--- config.mk ---
export PLATFORM = ihp-sg13g2
export DESIGN_NAME = pin_conditioner
export DESIGN_NICKNAME = d
export VERILOG_FILES = /design/src/rtl/pin_conditioner.sv
export SDC_FILE = /design/constraint.sdc
export NUM_CORES = 1
export LEC_CHECK = 0
export ABC_AREA = 1
export BUFFER_PORTS_ARGS = -buffer_cell sg13g2_buf_4
export CORE_UTILIZATION = 30
export CTS_BUF_LIST = sg13g2_buf_4
export DETAILED_ROUTE_END_ITERATION = 10
export GPL_ROUTABILITY_DRIVEN = 0
export MAX_ROUTING_LAYER = Metal4
export SLEW_MARGIN = 20
export SYNTH_ARGS = -nofsm -noshare
export SYNTH_HDL_FRONTEND = slang
export SYNTH_SLANG_ARGS = --single-unit
export TNS_END_PERCENT = 100
--- constraint.sdc ---
create_clock -name clk -period 2.72 [get_ports clk]
set_input_delay 0.272 -clock clk [delete_from_list [all_inputs] [get_ports clk]]
set_output_delay 0.272 -clock clk [all_outputs]
set_load 0.01 [all_outputs]
--- src/rtl/pin_conditioner.sv ---
// pin_conditioner
//   Per-pin conditioning of raw asynchronous inputs such as buttons and switches.
//   Each pin passes through a two-flop synchronizer and then a debouncer.
//   Registered strobes report debounced edges and long presses.
//
// Parameters
//   PIN_NUM         number of independent pins
//   DEBOUNCE_CYCLES stable cycles needed to accept a new level (>= 2)
//   LONG_CYCLES     high-hold length that flags a long press (>= 1)
//   INIT_LEVEL      per-pin reset level of the synchronizer and pin_out
//
// Ports
//   clk         clock, all logic on the rising edge
//   rst_n       synchronous active-low reset
//   pin_in      raw asynchronous pins
//   pin_out     debounced level
//   rise_pulse  one-cycle strobe on a debounced 0->1
//   fall_pulse  one-cycle strobe on a debounced 1->0
//   long_press  one-cycle strobe when a high hold reaches LONG_CYCLES
//   held        high while a long press is in progress
module pin_conditioner #(
    parameter int unsigned        PIN_NUM         = 2,
    parameter int unsigned        DEBOUNCE_CYCLES = 750000,
    parameter int unsigned        LONG_CYCLES     = 75000000,
    parameter logic [PIN_NUM-1:0] INIT_LEVEL      = '0
) (
    input  logic               clk,
    input  logic               rst_n,
    input  logic [PIN_NUM-1:0] pin_in,
    output logic [PIN_NUM-1:0] pin_out,
    output logic [PIN_NUM-1:0] rise_pulse,
    output logic [PIN_NUM-1:0] fall_pulse,
    output logic [PIN_NUM-1:0] long_press,
    output logic [PIN_NUM-1:0] held
);

    localparam int unsigned DW = $clog2(DEBOUNCE_CYCLES);
    localparam int unsigned HW = $clog2(LONG_CYCLES + 1);

    localparam logic [DW-1:0] DEB_LAST  = DW'(DEBOUNCE_CYCLES - 1);
    localparam logic [DW-1:0] DEB_ONE   = DW'(1);
    localparam logic [HW-1:0] HOLD_MAX  = HW'(LONG_CYCLES);
    localparam logic [HW-1:0] HOLD_LAST = HW'(LONG_CYCLES - 1);
    localparam logic [HW-1:0] HOLD_ONE  = HW'(1);

    logic [PIN_NUM-1:0] sync1_q;
    logic [PIN_NUM-1:0] sync2_q;
    logic [PIN_NUM-1:0] pin_out_q, pin_out_d;
    logic [PIN_NUM-1:0] rise_q, rise_d;
    logic [PIN_NUM-1:0] fall_q, fall_d;
    logic [PIN_NUM-1:0] long_q, long_d;
    logic [PIN_NUM-1:0] held_q, held_d;

    logic [DW-1:0] deb_cnt_q  [PIN_NUM];
    logic [DW-1:0] deb_cnt_d  [PIN_NUM];
    logic [HW-1:0] hold_cnt_q [PIN_NUM];
    logic [HW-1:0] hold_cnt_d [PIN_NUM];

    always_comb begin
        pin_out_d = pin_out_q;
        rise_d    = '0;
        fall_d    = '0;
        long_d    = '0;
        held_d    = '0;
        for (int unsigned i = 0; i < PIN_NUM; i++) begin
            deb_cnt_d[i]  = '0;
            hold_cnt_d[i] = '0;
        end

        for (int unsigned i = 0; i < PIN_NUM; i++) begin
            // Debounce: any cycle where the synchronized level matches pin_out
            // restarts the count, so bounces never accumulate.
            if (sync2_q[i] != pin_out_q[i]) begin
                if (deb_cnt_q[i] == DEB_LAST) begin
                    pin_out_d[i] = sync2_q[i];
                end else begin
                    deb_cnt_d[i] = deb_cnt_q[i] + DEB_ONE;
                end
            end

            rise_d[i] = pin_out_d[i] & ~pin_out_q[i];
            fall_d[i] = ~pin_out_d[i] & pin_out_q[i];

            // Hold counting follows the registered level and saturates, so
            // long_press can fire only once per high period.
            if (pin_out_q[i]) begin
                if (hold_cnt_q[i] == HOLD_MAX) begin
                    hold_cnt_d[i] = hold_cnt_q[i];
                end else begin
                    hold_cnt_d[i] = hold_cnt_q[i] + HOLD_ONE;
                end
            end

            long_d[i] = pin_out_q[i] & (hold_cnt_q[i] == HOLD_LAST);
            // held drops together with pin_out, i.e. in the fall_pulse cycle.
            held_d[i] = pin_out_d[i] & (held_q[i] | long_d[i]);
        end
    end

    always_ff @(posedge clk) begin
        if (!rst_n) begin
            sync1_q   <= INIT_LEVEL;
            sync2_q   <= INIT_LEVEL;
            pin_out_q <= INIT_LEVEL;
            rise_q    <= '0;
            fall_q    <= '0;
            long_q    <= '0;
            held_q    <= '0;
            for (int unsigned i = 0; i < PIN_NUM; i++) begin
                deb_cnt_q[i]  <= '0;
                hold_cnt_q[i] <= '0;
            end
        end else begin
            sync1_q   <= pin_in;
            sync2_q   <= sync1_q;
            pin_out_q <= pin_out_d;
            rise_q    <= rise_d;
            fall_q    <= fall_d;
            long_q    <= long_d;
            held_q    <= held_d;
            for (int unsigned i = 0; i < PIN_NUM; i++) begin
                deb_cnt_q[i]  <= deb_cnt_d[i];
                hold_cnt_q[i] <= hold_cnt_d[i];
            end
        end
    end

    assign pin_out    = pin_out_q;
    assign rise_pulse = rise_q;
    assign fall_pulse = fall_q;
    assign long_press = long_q;
    assign held       = held_q;

endmodule

==> impl_metrics.yaml, run 1 <==
status:
  outcome: "complete, but fails checks"
  violations: "max-fanout violations"
cells_and_area:
  instances_no_fill: 733
  nets: 735
  area_growth_pct: 13.48
  drive_gt1_share_pct: 7.776
  antenna_cells: 0
  final_area_sq_mm: 0.01045
placement:
  post_dp_cell_area_sq_mm: 0.01018
  dpl.cell_count: 712
  hpwl_um: 9215
  post-place-ws_ns: 0.9243
  port_buffers: 13
floorplan:
  num_rows: 45
  die_height_um: 210.2
  pin_count: 14
  die_w_um: 210.2
  tap_cells: 0
  die_area_sq_mm: 0.04418
  start_util_pct: 30.98
  core_area_sq_mm: 0.02972
power_and_ir_drop:
  ir_worst_vdd_mv: 4.113
  power_frac_seq_pct: 78.4
  powerDensity_mw_per_mm2: 261.3
  p_clk_share_pct: 20.5
  cellLeakagePower_nw: 1222
  combPwrFrac_pct: 1.0
  swShare_pct: 12.86
  finalPower_mw: 2.731
  p_int_mw: 2.378
  p_switching_mw: 0.3510
setup_path:
  path_cells: "nand2_1 -> inv_2 -> nand2_2 -> nor2b_2 -> nand2_2 -> nor2b_2 -> nand2_2 -> nor3_2 -> nand2b_1 -> nor2_2 -> nand3_1 -> nor3_2 -> inv_2 -> nor2_2 -> a21oi_1 -> nor2_1"
  cpMostUsedCell: "nand2_2"
  critPathMaxStageDelay_ns: 0.20
  end_kind: "register"
  r2r_end: "hold_cnt_q[0][23]"
  cp_num_buf_inv: 2
  path_class: "register to register"
  worst_ep_required_time_ns: 2.90
  cp_max_fo: 5
  start_kind: "register"
  reg2reg_slack_ns: 0.90
  r2r_start: "hold_cnt_q[0][0]"
  slowest_stage: "dfrbpq_1"
  path_delay_family: "simple AND/OR/NAND/NOR gates"
  r2r_cells: 16
  arrival_ns: 2.00
routing:
  wl_per_cell_um: 16.33
  wl_metal4_um: 105
  drt_pass1_iterations: 4
  vias: 3724
  drc: 0
  antenna_left: 0
  vias_per_cell: 5.080
  finalWirelength_um: 11970
  drt-metal2-wl_um: 6663
  drt-initial-drc-count: 141
  wl_metal3_um: 5200
clocking:
  clk_latency_ns: 0.30
  postCtsSetupBuffers: 0
  clock_path_buffers: 2
  numClockSinks: 108
  cts.repair.resized: 0
  clock-root-buffer: "buf_4"
  clk_pin_slew_ns: 0.05
  cts_tree: "done"
  cts_hold_buf: 0
  h-tree-depth: 4
  numCtsBuffers: 17
synth:
  synth_area_per_cell_sq_um: 15.58
  synth_area_sq_mm: 0.009208
  synth_seq_cells: 108
  synth_cell_types: 25
  yosys_warnings: 1
  synth_ff_type: "dfrbpq_1"
  ys_seq_area_share_pct: 57.46
  yosysTopAreaCellShare_pct: 57.46
  netlist_top_cells_count: "dfrbpq_1 (108), inv_1 (100), nor2_1 (99), nor3_1 (91), nand2_1 (51)"
  syn_inst: 591
  ys_top_cells_by_area: "dfrbpq_1 (57%), nor3_1 (9.0%), nor2_1 (7.8%), inv_1 (5.9%), nand2_1 (4.0%)"
  yosysMostFrequentCell: "dfrbpq_1"
  yosys.area.top_type: "dfrbpq_1"
grt:
  antenna_found_initial: 0
  overflow: 0
  grt_start_max_net_pins: 17
  grt_pass1_vias: 3946
  grt.total_usage_pct: 5.484
  grt_pass1_wl_um: 20890
timing:
  fin_skew_ns: 0.008171
  fin_crit_sh_pct: 66.81
  rsz0062_at_grt: "false"
  timing.setup.tns_ns: 0
  hold_viol: 0
  tightestPinTransition_ns: 0.2521
  finalSetupViolCount: 0
  fmax_ghz: 0.5503
  drv_fanout: 1
  period_minus_slack_ns: 1.817
  drv_slew: 0
  fin_ws_ns: 0.9027
  max-slew-margin-rel_pct: 89.94
min_path:
  hold_end: "sync1_q[1]"
  worstHoldPathCells: 3
  min_from: "pin_in[1]"
  hold_class: "input port to register"
flow_run:
  maxCapViolCount: 0
worst register-to-register path, stage delays in order (launching register included):
cell	delay, ns
dfrbpq_1	0.20
nand2_1	0.07
inv_2	0.05
nand2_2	0.06
nor2b_2	0.08
nand2_2	0.07
nor2b_2	0.11
nand2_2	0.11
nor3_2	0.13
nand2b_1	0.09
nor2_2	0.09
nand3_1	0.17
nor3_2	0.17
inv_2	0.08
nor2_2	0.08
a21oi_1	0.08
nor2_1	0.06
cells by family after synthesis:
family,share of synthesized area (%)
AOI/OAI and AO/OA,2.956
xor gates and xnor gates,0.3153
buffers and inverters,6.778
DFF,57.46
other,0.07882
and+or+nand+nor,32.41
routing by layer:
| layer | GRT usage, % | vias to the layer above | share of wire, % |
|---|---|---|---|
| Metal3 | 6.390 | 24 | 43 |
| Metal4 | 0 | 0 | 0.88 |
| Metal5 | - | - | 0 |
| Metal2 | 9.792 | 1526 | 56 |
| Metal1 | - | 2174 | - |
power by group through the flow:
| stage | logic, mW | clock network, mW | registers (mW) |
|---|---|---|---|
| after floorplan | 0.0204 | 0 | 2.17 |
| after global placement | 0.0263 | 0 | 2.17 |
| after detailed placement | 0.0264 | 0 | 2.17 |
| after CTS | 0.0265 | 0.594 | 2.14 |
| after global routing | 0.0343 | 0.650 | 2.14 |
| final | 0.0278 | 0.561 | 2.14 |
sequential cells by signal, summed over array words and instances, names as in the netlist:
signal      count
long_press      2
sync2_q         2
hold_cnt_q     54
fall_pulse      2
pin_out         2
rise_pulse      2
deb_cnt_q      40
held            2
sync1_q         2
how the worst max path moves through the flow:
stage	start	endpoint	slack [ns]	depth (start not counted)
floorplan	deb_cnt_q[0][20]	deb_cnt_q[0][39]	1.15	11
global placement	hold_cnt_q[0][0]	hold_cnt_q[0][22]	0.94	16
detailed placement	deb_cnt_q[0][20]	deb_cnt_q[0][39]	0.92	11
CTS	deb_cnt_q[0][0]	deb_cnt_q[0][19]	0.89	14
global route	deb_cnt_q[0][0]	deb_cnt_q[0][19]	0.66	14
finish	hold_cnt_q[0][0]	hold_cnt_q[0][23]	0.90	16
layout make-up:
class | count | area (sq um)
flip-flops and latches | 108 | 5291
multi-input cells | 371 | 3286
fillers | 1953 | 19270
repair buffers | 23 | 261.3
clock inverters | 4 | 21.77
tie cells | 108 | 783.8
clock buffers | 17 | 246.8
inverters | 102 | 558.8
stage by stage:
step,hold slack [ns],utilization (%)
CTS,0.09302,35.16
detailed placement,0.2454,34.26
floorplan,0.2412,-
global route,0.08470,35.16
finish,0.1186,35.16
global placement,0.2463,34.26
cells in the final DEF (no fill, tap or decap), drive strengths merged, types with 15 or more instances in the layout:
master and instances:
nand3 19, nand4 16, a21oi 16, nor4 15
nor2 104, nand2 58, nor3 101, inv 106
tiehi 108, dfrbpq 108, buf 40
Power figures use the tool's default switching activity.
==> run 2, diff against run 1 <==
==> constraint.sdc (replaced) <==
create_clock -name clk -period 1.8 [get_ports clk]
set_input_delay 0.18 -clock clk [delete_from_list [all_inputs] [get_ports clk]]
set_output_delay 0.18 -clock clk [all_outputs]
set_load 0.01 [all_outputs]
==> run 2 against run 1 <==
Net effect:
- the flow still finishes with violations (max-fanout violations)
- clock skew shrank 0.0024 ns
- fmax increased by 8.7%
- final area rose by 3.5%
- clock power grew 53%
- setup slack got worse by 0.77 ns
- combinational power increased by 61%
- critical path type unchanged
- sequential power rose by 51%
- routed wire length rose by 3.1%
- die area unchanged
- non-clock buffer count grew 39
- power is 52% higher
==> impl_metrics.yaml, run 2 (same netlist as run 1, synthesis figures left out) <==
min_path:
  hold_class: "input port to register"
  min_from: "rst_n"
grt:
  grt.total_usage_pct: 5.499
  grt_pass1_vias: 3928
  antenna_found_initial: 0
  grt_start_max_net_pins: 17
  overflow: 0
  grt_pass1_wl_um: 20790
timing:
  fin_crit_sh_pct: 92.85
  timing.setup.tns_ns: 0
  max-slew-margin-rel_pct: 89.35
  period_minus_slack_ns: 1.671
  fin_skew_ns: 0.005759
  fin_ws_ns: 0.1287
  drv_fanout: 1
  hold_viol: 0
  fmax_ghz: 0.5983
  tightestPinTransition_ns: 0.2671
  rsz0062_at_grt: "true"
  finalSetupViolCount: 0
  drv_slew: 0
cells_and_area:
  nFillCells: 1941
  regArea_sq_mm: 0.005296
  area_growth_pct: 17.44
  final_area_sq_mm: 0.01081
  final_util_pct: 36.39
  largest_registers: "hold_cnt_q (54), deb_cnt_q (40)"
  nets: 774
  final_common_cell: "tiehi"
  antenna_cells: 0
  regMostFlops: "hold_cnt_q"
  instances_no_fill: 772
  largest_register_ffs: 54
  drive_gt1_share_pct: 9.197
  final_cell_mix: "tiehi (108), dfrbpq_1 (105), inv_1 (104), nor2_1 (99), nor3_1 (87)"
  multi_input_area_sq_mm: 0.003340
routing:
  vias_per_cell: 5.062
  wl_metal4_um: 157
  drc: 0
  wl_metal3_um: 5509
  finalWirelength_um: 12340
  antenna_left: 0
  drt-initial-drc-count: 166
  vias: 3908
  drt_pass1_iterations: 4
  wl_per_cell_um: 15.98
  drt-metal2-wl_um: 6668
status:
  outcome: "complete, but fails checks"
  violations: "max-fanout violations"
floorplan:
  tap_cells: 0
  die_height_um: 210.2
  die_w_um: 210.2
  pin_count: 14
  num_rows: 45
  die_area_sq_mm: 0.04418
  core_area_sq_mm: 0.02972
  start_util_pct: 30.98
clocking:
  numCtsBuffers: 17
  clk_latency_ns: 0.30
  clk_pin_slew_ns: 0.05
  h-tree-depth: 4
  clock_path_buffers: 2
  numClockSinks: 108
  cts_tree: "done"
  clock-root-buffer: "buf_4"
setup_path:
  worst_ep_required_time_ns: 1.99
  startpoint: "deb_cnt_q[0][20]"
  cp_max_fo: 4
  end_kind: "register"
  r2r_start: "deb_cnt_q[0][20]"
  arrival_ns: 1.86
  start_kind: "register"
  path_class: "register to register"
placement:
  hpwl_um: 9143
  dpl.cell_count: 718
  post-place-ws_ns: 0.07222
  port_buffers: 13
  post_dp_cell_area_sq_mm: 0.01022
power_and_ir_drop:
  powerDensity_mw_per_mm2: 382.6
  ir_worst_vdd_mv: 2.727
  cellLeakagePower_nw: 1201
flow_run:
  maxCapViolCount: 0
==> run 2: area by class of cell <==
cell class,instances,area share (%)
Timing Repair Buffer,62,5.235
Clock inverter,4,0.2013
Multi-Input combinational cell,371,30.89
Inverter,102,5.168
Tie cell,108,7.248
Sequential cell,108,48.98
Clock buffer,17,2.282
==> run 2: final timing paths <==
| path | to | slack, ns | cells past startpoint |
|---|---|---|---|
| worst max register to register | deb_cnt_q[0][39] | 0.13 | 11 |
| worst min register to register | sync2_q[0] | 0.26 | 2 |
| worst max-delay path | deb_cnt_q[0][39] | 0.13 | 11 |
| worst min-delay path | sync1_q[1] | 0.05 | 3 |
==> run 2: metrics by stage <==
step / hold slack, ns / total power, mW
floorplan: 0.2412 / 3.316
global placement: 0.2471 / 3.325
detailed placement: 0.2518 / 3.325
CTS: 0.002719 / 4.184
global route: 0.01340 / 4.273
finish: 0.04887 / 4.138
==> run 2: where the power goes <==
| part | switching (mW) | internal (mW) |
|---|---|---|
| combinational | 0.0354 | 0.00920 |
| clock | 0.503 | 0.352 |
| sequential | 0.00193 | 3.23 |
==> run 2: what timing repair did <==
item                                    in CTS  in global routing
hold endpoints to repair                     1                  1
setup buffers                                0                 31
hold buffers                                 1                  1
resized for setup                            0                 13
endpoints found under the setup margin       0                 21
==> run 2: metal layers <==
metal | share of wire (%) | global-route usage [%] | vias to the layer above
Metal4 | 1.3 | 0 | 0
Metal2 | 54 | 9.472 | 1625
Metal1 | - | - | 2254
Metal3 | 45 | 6.675 | 29
Metal5 | 0 | - | -
==> run 2: critical path, cell delays in order, from the launching register on <==
cell	delay, ns
dfrbpq_2	0.20
nand2_2	0.07
nor3_2	0.11
nand4_1	0.18
nor3_2	0.16
nand3_1	0.16
nor3_2	0.13
nand3_1	0.16
nor3_2	0.17
and2_1	0.14
nor2_2	0.04
nor2_2	0.04
==> run 3, diff against run 2 <==
--- a/config.mk
+++ b/config.mk
@@ -11,6 +11,7 @@
 export CTS_BUF_LIST = sg13g2_buf_4
 export DETAILED_ROUTE_END_ITERATION = 10
 export GPL_ROUTABILITY_DRIVEN = 0
+export GPL_TIMING_DRIVEN = 0
 export MAX_ROUTING_LAYER = Metal4
 export SLEW_MARGIN = 20
 export SYNTH_ARGS = -nofsm -noshare
==> run 3 against run 2 <==
Net effect:
- global-route usage rose by 0.12 points
- sequential power about the same
- core utilization is 0.23 points higher
- the flow still finishes with violations (max-fanout violations)
- largest power group unchanged
- fmax shrank 2.2%
- critical endpoint unchanged
- count of clock-buffer cells in the layout did not move
- via count grew 0.84%
==> impl_metrics.yaml, run 3 (same netlist as run 1, synthesis figures left out) <==
status:
  outcome: "complete, but fails checks"
  violations: "max-fanout violations"
floorplan:
  start_util_pct: 30.98
  tap_cells: 0
  die_area_sq_mm: 0.04418
  die_height_um: 210.2
  num_rows: 45
  core_area_sq_mm: 0.02972
  pin_count: 14
  die_w_um: 210.2
routing:
  drc: 0
  vias: 3941
  drt_pass1_iterations: 6
  drt-initial-drc-count: 179
  wl_per_cell_um: 16.94
  antenna_left: 0
  vias_per_cell: 5.072
  finalWirelength_um: 13160
cells_and_area:
  nets: 779
  area_growth_pct: 18.17
  regMostFlops: "hold_cnt_q"
  drive_gt1_share_pct: 10.81
  antenna_cells: 0
  largest_register_ffs: 54
  largest_registers: "hold_cnt_q (54), deb_cnt_q (40)"
  multi_input_area_sq_mm: 0.003369
  final_cell_mix: "tiehi (108), inv_1 (104), dfrbpq_1 (100), nor2_1 (97), nor3_1 (88)"
  nFillCells: 1929
  final_common_cell: "tiehi"
  regArea_sq_mm: 0.005305
power_and_ir_drop:
  combPwrFrac_pct: 1.1
  powerDensity_mw_per_mm2: 379.8
  ir_worst_vdd_mv: 5.506
  p_clk_share_pct: 20.5
  p_int_mw: 3.597
  cellLeakagePower_nw: 1200
  power_frac_seq_pct: 78.3
  swShare_pct: 12.94
  p_switching_mw: 0.5350
timing:
  hold_viol: 0
  drv_slew: 0
  fin_crit_sh_pct: 94.93
  fin_skew_ns: 0.01187
  max-slew-margin-rel_pct: 90.24
  tightestPinTransition_ns: 0.2448
  fmax_ghz: 0.5852
  finalSetupViolCount: 0
  timing.setup.tns_ns: 0
  drv_fanout: 1
  period_minus_slack_ns: 1.709
  whs_ns: 0.03188
  rsz0062_at_grt: "true"
grt:
  grt.total_usage_pct: 5.620
  grt_pass1_wl_um: 21270
  grt_start_max_net_pins: 17
  antenna_found_initial: 0
  grt_pass1_vias: 3874
  overflow: 0
setup_path:
  slowest_stage: "dfrbpq_2"
  critPathMaxStageDelay_ns: 0.20
  arrival_ns: 1.89
  r2r_start: "deb_cnt_q[0][20]"
  worst_ep_required_time_ns: 1.98
  cpMostUsedCell: "nor3_2"
  cp_max_fo: 4
  start_kind: "register"
  path_cells: "nand2_2 -> nor3_2 -> nand4_1 -> buf_2 -> nor3_2 -> nand3_1 -> nor3_2 -> nand3_1 -> nor3_2 -> and2_1 -> nor2_2 -> nor2_2"
  startpoint: "deb_cnt_q[0][20]"
  end_kind: "register"
  path_class: "register to register"
flow_run:
  maxCapViolCount: 0
clocking:
  clk_latency_ns: 0.31
  clock_path_buffers: 2
  clock-root-buffer: "buf_4"
  clk_pin_slew_ns: 0.05
  numClockSinks: 108
  numCtsBuffers: 17
  h-tree-depth: 4
  cts_tree: "done"
min_path:
  hold_class: "input port to register"
  min_from: "pin_in[1]"
placement:
  hpwl_um: 9734
  port_buffers: 13
-- run 3: cell type report --
class                           instances  area share (%)
Buffer                                  9          0.6003
Clock buffer                           17           2.268
Clock inverter                          4          0.2001
Inverter                              102           5.136
Multi-Input combinational cell        371           30.97
Sequential cell                       108           48.76
Tie cell                              108           7.204
Timing Repair Buffer                   58           4.869
-- run 3: final timing paths --
check | to | slack, ns | depth (start not counted)
setup / recovery | deb_cnt_q[0][39] | 0.09 | 12
hold / removal | sync1_q[1] | 0.03 | 3
setup reg to reg | deb_cnt_q[0][39] | 0.09 | 12
hold reg to reg | sync2_q[1] | 0.26 | 2
-- run 3: repair_timing --
action / in CTS / in global routing
cloned: 0 / 0
hold buffers: 1 / 0
gates resized for setup: 0 / 24
setup buffers: 7 / 28
endpoints found under the setup margin: 4 / 28
pin swaps: 5 / 22
endpoints found under the hold margin: 1 / 0
-- run 3: metrics by stage --
| stage | total power [mW] | cells | setup slack, ns | instance area (sq um) | utilization [%] |
|---|---|---|---|---|---|
| 2_1_floorplan | 3.316 | 698 | 0.2332 | 9985 | - |
| 3_3_place_gp | 3.326 | 711 | -0.004915 | 10170 | 34.23 |
| 3_5_place_dp | 3.328 | 720 | -0.04243 | 10240 | 34.45 |
| 4_1_cts | 4.173 | 749 | 0.007134 | 10580 | 35.59 |
| 5_1_grt | 4.261 | 777 | -0.04328 | 10880 | 36.61 |
| 6_report | 4.133 | 777 | 0.09129 | 10880 | 36.61 |
-- run 3: per-layer routing --
metal / global-route usage (%) / part of all wire (%) / routed length [um] / vias to the layer above
Metal5: - / 0 / 0 / -
Metal2: 10.11 / 56 / 7402 / 1631
Metal4: 0 / 1.5 / 193 / 0
Metal3: 6.490 / 42 / 5562 / 43
Metal1: - / - / - / 2267
-- run 3: power by group through the flow --
stage / Sequential [mW] / Clock (mW) / Combinational, mW
global route: 3.23 / 0.976 / 0.0551
finish: 3.24 / 0.849 / 0.0461
floorplan: 3.29 / 0 / 0.0308
CTS: 3.23 / 0.896 / 0.0435
global placement: 3.29 / 0 / 0.0405
detailed placement: 3.29 / 0 / 0.0421
-- run 3: critical path, delay by kind of cell, from the launching register on --
kind,cells,cell delay [ns]
flip-flops,1,0.20
buffers and inverters,1,0.11
AND/OR/NAND/NOR,11,1.27
